--- src/rtl/noc_pkg.sv ---
// Shared router-wide sizing constants for the input-port flit buffers.
// Router instances pass these to noc_port_fifo as DATA_W and DEPTH.
package noc_pkg;

    localparam int FLIT_W     = 8;
    localparam int FIFO_DEPTH = 8;

endpackage

--- src/rtl/noc_fifo_mem.sv ---
// DEPTH x DATA_W flit storage with one write port and one registered read port.
// Pointer, occupancy and flag logic live in noc_port_fifo.
module noc_fifo_mem
    import noc_pkg::*;
#(
    parameter int DATA_W = FLIT_W,
    parameter int DEPTH  = FIFO_DEPTH
) (
    input  logic                     clk,
    input  logic                     we,
    input  logic [$clog2(DEPTH)-1:0] waddr,
    input  logic [DATA_W-1:0]        wdata,
    input  logic                     re,
    input  logic [$clog2(DEPTH)-1:0] raddr,
    output logic [DATA_W-1:0]        rdata
);

    logic [DATA_W-1:0] mem [DEPTH];

    // NOTE: the array and its read register have no reset; a reset on storage
    // would block RAM inference and buys nothing, since the top masks rdata.
    always_ff @(posedge clk) begin
        if (we) begin
            mem[waddr] <= wdata;
        end
        if (re) begin
            rdata <= mem[raddr];
        end
    end

endmodule

--- src/rtl/noc_port_fifo.sv ---
// Router input-port flit FIFO: occupancy-decoded flags, almost-full back-pressure,
// synchronous flush and sticky overflow/underflow flags.
module noc_port_fifo
    import noc_pkg::*;
#(
    parameter int DATA_W   = FLIT_W,
    parameter int DEPTH    = FIFO_DEPTH,
    parameter int AFULL_TH = DEPTH - 2,
    parameter int CNT_W    = $clog2(DEPTH + 1)
) (
    input  logic              clk,
    input  logic              rst,
    input  logic              flush,
    input  logic              wr_en,
    input  logic [DATA_W-1:0] wr_data,
    input  logic              rd_en,
    output logic [DATA_W-1:0] rd_data,
    output logic              rd_valid,
    output logic              full,
    output logic              empty,
    output logic              almost_full,
    output logic [CNT_W-1:0]  count,
    output logic              ovf,
    output logic              udf
);

    localparam int              PTR_W     = $clog2(DEPTH);
    localparam logic [CNT_W-1:0] FULL_CNT  = CNT_W'(DEPTH);
    localparam logic [CNT_W-1:0] AFULL_CNT = CNT_W'(AFULL_TH);

    logic [PTR_W-1:0]  wr_ptr;
    logic [PTR_W-1:0]  rd_ptr;
    logic              rd_acc;
    logic              wr_acc;
    logic              rd_zero;
    logic [DATA_W-1:0] mem_rdata;

    assign full        = (count == FULL_CNT);
    assign empty       = (count == '0);
    assign almost_full = (count >= AFULL_CNT);

    // A full FIFO still takes a write when a read frees a slot in the same cycle.
    assign rd_acc = rd_en && !empty;
    assign wr_acc = wr_en && (!full || rd_acc);

    noc_fifo_mem #(
        .DATA_W (DATA_W),
        .DEPTH  (DEPTH)
    ) u_mem (
        .clk    (clk),
        .we     (wr_acc && !flush),
        .waddr  (wr_ptr),
        .wdata  (wr_data),
        .re     (rd_acc && !flush),
        .raddr  (rd_ptr),
        .rdata  (mem_rdata)
    );

    // rd_zero stands in for a reset/flush of the unreset memory read register.
    assign rd_data = rd_zero ? '0 : mem_rdata;

    // NOTE: all state uses non-blocking assignments so every register samples
    // pre-edge values regardless of statement order.
    always_ff @(posedge clk or posedge rst) begin
        if (rst) begin
            wr_ptr   <= '0;
            rd_ptr   <= '0;
            count    <= '0;
            rd_valid <= 1'b0;
            rd_zero  <= 1'b1;
            ovf      <= 1'b0;
            udf      <= 1'b0;
        end else if (flush) begin
            wr_ptr   <= '0;
            rd_ptr   <= '0;
            count    <= '0;
            rd_valid <= 1'b0;
            rd_zero  <= 1'b1;
            ovf      <= 1'b0;
            udf      <= 1'b0;
        end else begin
            rd_valid <= rd_acc;
            if (rd_acc) begin
                rd_zero <= 1'b0;
                rd_ptr  <= rd_ptr + PTR_W'(1);
            end
            if (wr_acc) begin
                wr_ptr <= wr_ptr + PTR_W'(1);
            end
            if (wr_acc && !rd_acc) begin
                count <= count + CNT_W'(1);
            end else if (rd_acc && !wr_acc) begin
                count <= count - CNT_W'(1);
            end
            if (wr_en && !wr_acc) begin
                ovf <= 1'b1;
            end
            if (rd_en && !rd_acc) begin
                udf <= 1'b1;
            end
        end
    end

endmodule

--- config.mk ---
export PLATFORM = asap7
export DESIGN_NAME = noc_port_fifo
export DESIGN_NICKNAME = d
export VERILOG_FILES = /design/src/rtl/noc_pkg.sv /design/src/rtl/noc_fifo_mem.sv /design/src/rtl/noc_port_fifo.sv
export SDC_FILE = /design/constraint.sdc
export NUM_CORES = 1
export LEC_CHECK = 0
export BUFFER_PORTS_ARGS = -buffer_cell BUFx2_ASAP7_75t_R
export CORE_UTILIZATION = 45
export CORNER = TC
export DETAILED_ROUTE_END_ITERATION = 16
export GPL_ROUTABILITY_DRIVEN = 1
export HOLD_SLACK_MARGIN = 12.0
export PLACE_DENSITY = 0.78
export SYNTH_ARGS = -nofsm -noshare
export SYNTH_HDL_FRONTEND = slang
export SYNTH_SLANG_ARGS = --single-unit
--- constraint.sdc ---
# times in ps, capacitances in fF
create_clock -name clk -period 260 [get_ports clk]
set_input_delay 26 -clock clk [delete_from_list [all_inputs] [get_ports clk]]
set_output_delay 26 -clock clk [all_outputs]
set_load 3 [all_outputs]
==> results.py, run 1 <==
metrics = {
    "power": {
        "p_seq_share_pct": 39.6,
        "p_int_mw": 1.056,
        "clockPowerShare_pct": 16.5,
        "powerDensity_mw_per_mm2": 22450,
        "leakage_nw": 61.78,
        "ir_drop_v": 0.01016,
        "switching_share_pct": 34.31,
        "combPwrFrac_pct": 43.9,
        "p_sw_uw": 551.5,
    },
    "detailed_routing": {
        "drt_iter0_drc": 149,
        "num_vias": 4525,
        "drt-wirelength-per-cell_um": 1.879,
        "antenna_left": 0,
        "drt-pass1-iter-count": 4,
        "drt_wl_total_um": 1231,
        "route.detailed.drc": 0,
        "vias_per_cell": 6.908,
    },
    "place": {
        "portBuffers": 30,
        "gp_congestion": 0.5371,
        "hpwl_um": 847.5,
    },
    "cts": {
        "cts_tree": "done",
        "clock-root-buffer": "BUFx4",
        "cts.sinks": 86,
        "insertion_delay_ps": 65,
        "clk_pin_slew_ps": 26,
        "clockBufferDepth": 2,
        "cts_buffers": 9,
        "cts.htree.levels": 3,
    },
    "critical_path": {
        "end_kind": "register",
        "critPathTopFamily": "flip-flops",
        "reg2reg_slack_ps": 5,
        "worstReg2RegStart": "count[1]",
        "worstPathCellList": "BUFx3 > NAND3x2 > OA31x2 > BUFx6f > AND3x1 > AO21x2",
        "arrival_ps": 309,
        "worst-path-max-fanout": 22,
        "worst-setup-path-type": "register to register",
        "worstReg2RegEnd": "u_mem.mem[2][6]",
        "worst_path_largest_cell_delay_ps": 65,
        "worst-path-buf-inv": 2,
        "cp.depth": 6,
        "cp-start-kind": "register",
        "slowest_stage": "DFFASRHQNx1",
        "reg2reg_depth": 6,
        "cp.required_ps": 314,
    },
    "worst_hold_path": {
        "hp-start": "flush",
        "hold_depth": 4,
        "hold_class": "input pin to register",
        "hold_path_end": "rd_zero",
    },
    "timing": {
        "fmax_mhz": 3914,
        "layout_min_cycle_time_ps": 255.5,
        "skew_ps": 3.874,
        "rsz0062_at_grt": "true",
        "hold_slack_ps": 17.24,
        "final.period_utilization_pct": 98.27,
        "tns_ps": 0,
        "maxSlewHeadroom_pct": 60.93,
        "tightest_slew_ps": 125.0,
        "final_max_slew_viol_count": 0,
        "hold_viol_final": 0,
        "setup_viol": 0,
    },
    "synthesis": {
        "ys_seq_area_share_pct": 41.95,
        "netlist_instances": 502,
        "avgSynthCellArea_um2": 0.1249,
        "synth_ff_type": "DFFHQNx1",
        "ys_warn_count": 1,
        "ys_ff_latch": 86,
        "netlist_area_um2": 62.69,
        "synth.distinct_cells": 33,
        "synthArstFlopShare_pct": 16.28,
    },
    "global_route": {
        "grt.overflow.total": 0,
        "grt_max_degree": 65,
        "grt_usage_pct": 7.818,
        "grt_pass1_vias": 3982,
        "grt_pass1_wl_um": 1934,
    },
    "die": {
        "core_area_um2": 136.7,
        "initial_core_util_pct": 45.87,
        "die_area_um2": 190.5,
        "chipWidth_um": 13.80,
        "std_cell_rows": 43,
        "die_h_um": 13.80,
        "io_pins": 31,
    },
    "layout": {
        "n_antenna_cell": 0,
        "final_common_cell": "AO21x1",
        "layout_common_cells": "AO21x1, INVx1, DFFHQNx1",
        "drive_gt1_share_pct": 27.77,
        "nets": 577,
        "synthToLayoutAreaGrowth_pct": 14.21,
    },
    "status": {
        "outcome": "completed",
    },
    "job": {
        "cap_violations": 0,
    },
}
[cells by family after synthesis]
kind of cell	synth area share [%]
compound gates	23.33
xor+xnor	0.7674
buf+inv	9.907
flops	41.95
other cells	0.06977
simple gates	23.98
[stage by stage]
step                utilization (%)  cells  total power [mW]  instance area, um^2  setup slack, ps
floorplan                         -    515             1.213                63.26            4.312
global placement              48.84    613             1.287                66.75            1.622
detailed placement            48.84    613             1.296                66.75           -3.347
CTS                           51.49    648             1.574                70.38          0.02329
global route                  52.39    655             1.658                71.60          -0.9807
finish                        52.39    655             1.607                71.60            4.504
[metal layers]
| layer | wire, um | vias up | global-route usage [%] |
|---|---|---|---|
| M2 | 481 | 2439 | 17.65 |
| M7 | 0 | - | 0 |
| M1 | - | 1789 | - |
| M6 | 0 | 0 | 0 |
| M3 | 609 | 277 | 15.73 |
| M5 | 20 | 0 | 1.699 |
| M4 | 119 | 20 | 3.072 |
[power by group through the flow]
| stage | Combinational [mW] | Clock, mW | Sequential [mW] |
|---|---|---|---|
| 3_3_place_gp | 0.630 | 0 | 0.657 |
| 2_1_floorplan | 0.570 | 0 | 0.643 |
| 5_1_grt | 0.736 | 0.279 | 0.643 |
| 6_report | 0.705 | 0.266 | 0.637 |
| 3_5_place_dp | 0.638 | 0 | 0.658 |
| 4_1_cts | 0.669 | 0.268 | 0.637 |
[registers in the layout (all words and copies together), names as in the netlist]
signal,cells
rd_valid,1
ovf,1
u_mem.rdata,8
rd_zero,1
udf,1
wr_ptr,3
rd_ptr,3
count,4
u_mem.mem,64
[Yosys cell counts (all sizes together) (3+ instances only)]
| master | count | area, um^2 |
|---|---|---|
| AO21 | 92 | 8.194 |
| INV | 79 | 3.455 |
| DFFHQN | 72 | 21.00 |
| AND3 | 67 | 5.861 |
| NAND2 | 32 | 2.858 |
| NOR2 | 31 | 2.712 |
| BUF | 29 | 2.756 |
| OA211 | 17 | 1.983 |
| DFFASRHQN | 14 | 5.307 |
| OR3 | 11 | 0.9623 |
| AND2 | 10 | 0.8748 |
| OA21 | 10 | 1.021 |
| OA31 | 9 | 1.968 |
| AND4 | 5 | 0.5249 |
| AOI21 | 3 | 0.3499 |
| OR4 | 3 | 0.3062 |
[timing repair]
item                       CTS  global route
gates resized for setup      5             9
setup endpoints to repair   16            59
pin swaps                    1             2
cloned                       0             1
setup buffers                4             6
hold buffers                15             0
hold endpoints to repair    76             0
[area by class of cell]
cell class / instances / area, um^2
tie: 14 / 0.6124
inverter: 79 / 3.485
fill: 698 / 65.07
clock inverter: 3 / 0.2624
clock buffer: 13 / 1.706
timing repair buffer: 66 / 5.847
sequential: 86 / 26.30
multi-input combinational: 308 / 30.88
tap: 86 / 2.508
[worst max path at each step]
stage	end	from	slack, ps
after global placement	u_mem.rdata[3]	count[0]	2
after floorplan	u_mem.rdata[4]	count[1]	4
final	u_mem.mem[2][6]	count[1]	5
after CTS	u_mem.mem[1][6]	count[1]	0.02
after detailed placement	u_mem.rdata[7]	count[1]	-3
after global routing	u_mem.mem[2][5]	count[0]	-1
[tightest hold or removal path, cell delays in order]
cell	delay (ps)
BUFx2	15
BUFx2	21
BUFx2	20
AO21x1	17
No activity file was read; power rests on OpenSTA's default activity.
==> run 2: changes to the inputs <==
--- a/config.mk
+++ b/config.mk
@@ -11,7 +11,7 @@
 export DETAILED_ROUTE_END_ITERATION = 16
 export GPL_ROUTABILITY_DRIVEN = 1
 export HOLD_SLACK_MARGIN = 12.0
-export PLACE_DENSITY = 0.78
+export PLACE_DENSITY = 0.67
 export SYNTH_ARGS = -nofsm -noshare
 export SYNTH_HDL_FRONTEND = slang
 export SYNTH_SLANG_ARGS = --single-unit
==> results.py, run 2 (synthesis results as in run 1) <==
metrics = {
    "status": {
        "outcome": "completed",
    },
    "global_route": {
        "grt_pass1_vias": 4048,
        "grt_pass1_wl_um": 1963,
        "grt.overflow.total": 0,
        "grt_usage_pct": 7.991,
        "grt_max_degree": 65,
    },
    "critical_path": {
        "worstReg2RegStart": "count[1]",
        "cp-start-kind": "register",
        "worst_path_largest_cell_delay_ps": 66,
        "worst-setup-path-type": "register to register",
        "worst-path-max-fanout": 18,
        "slowest_stage": "DFFASRHQNx1",
        "worstReg2RegEnd": "u_mem.mem[4][4]",
        "reg2reg_depth": 6,
        "worstPathCellList": "BUFx3 > NAND3x2 > OA31x2 > BUFx6f > AND3x1 > AO21x1",
        "end_kind": "register",
        "arrival_ps": 311,
        "cp.required_ps": 312,
        "worst-path-buf-inv": 2,
        "reg2reg_slack_ps": 1,
        "critPathTopFamily": "flip-flops",
    },
    "detailed_routing": {
        "drt-wirelength-per-cell_um": 1.895,
        "m3_length_um": 608,
        "route.detailed.drc": 0,
        "num_vias": 4524,
        "highest_layer": "M6",
        "drt-pass1-iter-count": 4,
        "m2Wirelength_um": 506,
        "wl_m4_um": 105,
        "drt_wl_total_um": 1249,
        "vias_per_cell": 6.865,
        "drt_iter0_drc": 99,
        "antenna_left": 0,
    },
    "layout": {
        "synthToLayoutAreaGrowth_pct": 14.37,
        "nets": 581,
        "layout_common_cells": "AO21x1, INVx1, DFFHQNx1",
        "top_register": "u_mem.mem",
        "fin_util_pct": 52.46,
        "final_common_cell": "AO21x1",
        "largest_reg_flops": 64,
        "n_antenna_cell": 0,
        "drive_gt1_share_pct": 28.45,
        "top_regs": "u_mem.mem: 64 flops, u_mem.rdata: 8 flops, count: 4 flops",
    },
    "cts": {
        "insertion_delay_ps": 64,
        "cts_buffers": 9,
        "cts_tree": "done",
        "cts.sinks": 86,
        "clk_pin_slew_ps": 25,
        "clock-root-buffer": "BUFx4",
        "clockBufferDepth": 2,
        "cts.htree.levels": 3,
    },
    "die": {
        "io_pins": 31,
        "initial_core_util_pct": 45.87,
        "die_area_um2": 190.5,
        "core_area_um2": 136.7,
        "die_h_um": 13.80,
        "chipWidth_um": 13.80,
        "std_cell_rows": 43,
    },
    "timing": {
        "final.period_utilization_pct": 99.46,
        "fmax_mhz": 3867,
        "setup_slack_ps": 1.400,
        "rsz0062_at_grt": "true",
        "tightest_slew_ps": 132.1,
        "final_max_slew_viol_count": 0,
        "maxSlewHeadroom_pct": 58.71,
        "layout_min_cycle_time_ps": 258.6,
        "setup_viol": 0,
        "skew_ps": 3.825,
        "hold_viol_final": 0,
    },
    "power": {
        "p_seq_share_pct": 40.4,
        "leakage_nw": 62.44,
        "powerDensity_mw_per_mm2": 21970,
        "ir_drop_v": 0.008500,
        "clockPowerShare_pct": 14.6,
        "p_int_mw": 1.037,
        "switching_share_pct": 34.18,
        "power.total_mw": 1.575,
        "combPwrFrac_pct": 45.0,
        "p_sw_uw": 538.5,
    },
    "job": {
        "cap_violations": 0,
    },
    "place": {
        "hpwl_um": 859.2,
        "gp_congestion": 0.5482,
        "portBuffers": 30,
        "place_ws_ps": -6.150,
    },
    "worst_hold_path": {
        "hold_path_end": "rd_zero",
        "hp-start": "flush",
        "hold_depth": 4,
        "hold_class": "input pin to register",
    },
}
[run 2: cell types whose count changed in the layout (fill, tap and decap cells not counted), sizes merged]
cell | previous run | this run
INV | 82 | 79
OA31 | 10 | 9
BUF | 79 | 87
[run 2: timing repair]
item,4_1_cts,5_1_grt
setup buffers,6,3
resized for setup,9,15
hold endpoints to repair,75,0
pin swaps,4,4
hold buffers,15,0
endpoints found under the setup margin,22,88
cloned,0,3
[run 2: worst max-delay path by stage]
stage | from | to | slack, ps | cells after the start
floorplan | count[1] | u_mem.rdata[4] | 4 | 8
finish | count[1] | u_mem.mem[4][4] | 1 | 6
global placement | count[1] | u_mem.rdata[3] | 0.2 | 6
global route | count[1] | u_mem.mem[4][4] | -6 | 6
detailed placement | count[1] | u_mem.rdata[6] | -6 | 6
CTS | count[2] | full | -6 | 4
[run 2: power groups by stage]
| stage | sequential (mW) | clock (mW) | combinational [mW] |
|---|---|---|---|
| 3_3_place_gp | 0.657 | 0 | 0.639 |
| 2_1_floorplan | 0.643 | 0 | 0.570 |
| 6_report | 0.636 | 0.230 | 0.710 |
| 5_1_grt | 0.642 | 0.243 | 0.742 |
| 3_5_place_dp | 0.657 | 0 | 0.642 |
| 4_1_cts | 0.639 | 0.231 | 0.686 |
[run 2: tightest hold or removal path, delay by kind of cell]
family                 cells  cell delay, ps
AOI/OAI and AO/OA          1              17
buffers and inverters      3              58
[run 2: per-layer routing]
metal,vias up,track usage (%)
M3,240,15.75
M1,1794,-
M5,2,2.366
M6,0,0
M7,-,0
M4,25,2.206
M2,2463,18.76
[run 2: layout make-up]
type | count | area, um^2
tie cells | 14 | 0.6124
well taps | 86 | 2.508
repair buffers | 71 | 6.459
multi-input cells | 307 | 30.73
flip-flops and latches | 86 | 26.30
clock buffers | 16 | 1.604
fillers | 696 | 64.97
inverters | 79 | 3.485
[run 2: through the flow]
stage	setup TNS, ps	hold slack [ps]	instances	cell area, um^2
2_1_floorplan	0	31.43	515	63.26
3_3_place_gp	0	56.37	616	67.01
3_5_place_dp	-36.20	56.67	616	67.01
4_1_cts	-14.59	18.34	653	70.61
5_1_grt	-73.45	15.65	659	71.70
6_report	0	20.69	659	71.70
==> run 3: changes to the inputs <==
--- a/config.mk
+++ b/config.mk
@@ -6,12 +6,13 @@
 export NUM_CORES = 1
 export LEC_CHECK = 0
 export BUFFER_PORTS_ARGS = -buffer_cell BUFx2_ASAP7_75t_R
+export CAP_MARGIN = 20
 export CORE_UTILIZATION = 45
 export CORNER = TC
 export DETAILED_ROUTE_END_ITERATION = 16
 export GPL_ROUTABILITY_DRIVEN = 1
 export HOLD_SLACK_MARGIN = 12.0
-export PLACE_DENSITY = 0.67
+export PLACE_DENSITY_LB_ADDON = 0.25
 export SYNTH_ARGS = -nofsm -noshare
 export SYNTH_HDL_FRONTEND = slang
 export SYNTH_SLANG_ARGS = --single-unit
==> results.py, run 3 (synthesis results as in run 1) <==
metrics = {
    "status": {
        "outcome": "complete, but fails checks",
        "violations": "setup timing",
    },
    "critical_path": {
        "cp.required_ps": 313,
        "reg2reg_slack_ps": -2,
        "cp-start-kind": "register",
        "worstReg2RegStart": "count[1]",
        "end_kind": "register",
        "worstPathCellList": "BUFx3 > NAND3x2 > OA31x2 > BUFx12f > AND3x1 > AO21x1",
        "reg2reg_depth": 6,
        "arrival_ps": 315,
        "worst-setup-path-type": "register to register",
        "worst_path_largest_cell_delay_ps": 65,
        "worst-path-buf-inv": 2,
        "critPathTopFamily": "compound AO/OA/AOI/OAI gates",
        "worst-path-max-fanout": 28,
        "worstReg2RegEnd": "u_mem.mem[4][3]",
        "slowest_stage": "DFFASRHQNx1",
    },
    "layout": {
        "drive_gt1_share_pct": 27.13,
        "top_regs": "u_mem.mem: 64 flops, u_mem.rdata: 8 flops, count: 4 flops",
        "layout_common_cells": "AO21x1, INVx1, DFFHQNx1",
        "finalNonFillerCells": 650,
        "n_fill_cell": 716,
        "final_common_cell": "AO21x1",
        "largest_reg_flops": 64,
        "synthToLayoutAreaGrowth_pct": 13.37,
        "nets": 572,
        "n_antenna_cell": 0,
        "top_register": "u_mem.mem",
    },
    "timing": {
        "final_max_slew_viol_count": 0,
        "skew_ps": 4.184,
        "tns_ps": -8.739,
        "rsz0062_at_grt": "true",
        "tightest_slew_ps": 136.6,
        "setup_viol": 11,
        "final.period_utilization_pct": 100.8,
        "maxSlewHeadroom_pct": 57.31,
        "fmax_mhz": 3815,
        "setup_slack_ps": -2.148,
        "layout_min_cycle_time_ps": 262.1,
        "hold_viol_final": 0,
    },
    "die": {
        "io_pins": 31,
        "die_h_um": 13.80,
        "core_area_um2": 136.7,
        "std_cell_rows": 43,
        "chipWidth_um": 13.80,
        "initial_core_util_pct": 45.87,
        "die_area_um2": 190.5,
    },
    "cts": {
        "clock-root-buffer": "BUFx4",
        "clk_pin_slew_ps": 25,
        "insertion_delay_ps": 65,
        "cts_tree": "done",
        "cts.sinks": 86,
        "clockBufferDepth": 2,
        "cts_buffers": 9,
        "cts.htree.levels": 3,
    },
    "worst_hold_path": {
        "hold_class": "input pin to register",
        "hp-start": "flush",
        "hold_depth": 4,
        "hold_path_end": "rd_zero",
    },
    "detailed_routing": {
        "antenna_left": 0,
        "drt-wirelength-per-cell_um": 1.935,
        "route.detailed.drc": 0,
        "num_vias": 4392,
        "drt-pass1-iter-count": 3,
        "drt_wl_total_um": 1258,
        "vias_per_cell": 6.757,
        "drt_iter0_drc": 81,
    },
    "global_route": {
        "grt_use_m3_pct": 15.67,
        "grt_max_degree": 65,
        "grt_usage_pct": 8.030,
        "grt_pass1_wl_um": 1952,
        "grt_util_m4_pct": 2.144,
        "grt_pass1_vias": 4015,
        "m2_usage_pct": 19.11,
        "top_usage_layer": "M2",
        "grt.overflow.total": 0,
    },
    "job": {
        "cap_violations": 0,
    },
    "power": {
        "leakage_nw": 61.38,
        "ir_drop_v": 0.01152,
        "powerDensity_mw_per_mm2": 22170,
    },
    "place": {
        "gp_congestion": 0.5316,
        "hpwl_um": 855.8,
        "place_ws_ps": -4.544,
        "portBuffers": 30,
        "place_inst": 612,
    },
}
run 3: how the worst max path moves through the flow:
stage / startpoint / to / depth (start not counted)
floorplan: count[1] / u_mem.rdata[4] / 8
global placement: count[0] / u_mem.rdata[7] / 6
detailed placement: count[1] / u_mem.rdata[3] / 6
CTS: count[1] / u_mem.mem[6][7] / 6
global route: count[2] / full / 4
finish: count[1] / u_mem.mem[4][3] / 6
run 3: area by class of cell:
type	instances	area [um^2]	share of cell area, %
Multi-Input combinational cell	307	30.55	42.97
Sequential cell	86	26.30	37.01
Timing Repair Buffer	62	5.745	8.082
Inverter	79	3.485	4.903
Tap cell	86	2.508	3.528
Clock buffer	15	1.793	2.523
Tie cell	14	0.6124	0.8615
Clock inverter	1	0.08748	0.1231
run 3: repair_timing:
action | in CTS | in global routing
hold buffers | 15 | 0
endpoints found under the hold margin | 75 | 0
setup endpoints to repair | 26 | 65
gates cloned | 0 | 1
setup buffers | 3 | 3
pin swaps | 0 | 1
resized for setup | 6 | 13
run 3: metal layers:
metal | routed length, um | share of wire (%)
M2 | 526 | 42
M3 | 603 | 48
M4 | 103 | 8.2
M5 | 25 | 2.0
M6 | 0 | 0
M7 | 0 | 0
run 3: stage by stage:
stage	area, um^2	hold WS [ps]	utilization (%)	power, mW
global route	71.08	15.12	52.01	1.628
CTS	70.16	15.67	51.33	1.560
global placement	66.66	55.58	48.77	1.292
floorplan	63.26	31.43	-	1.213
detailed placement	66.66	55.49	48.77	1.299
finish	71.08	17.87	52.01	1.576
run 3: report_power, final:
part	internal [mW]	switching [mW]	leakage (nW)
clock network	0.127	0.132	2.37
registers	0.570	0.0672	18.3
logic	0.341	0.339	40.7
total	1.04	0.538	61.4
run 3: tightest hold or removal path, delay by kind of cell:
family / cells / cell delay, ps
buf+inv: 3 / 56
compound gates: 1 / 17
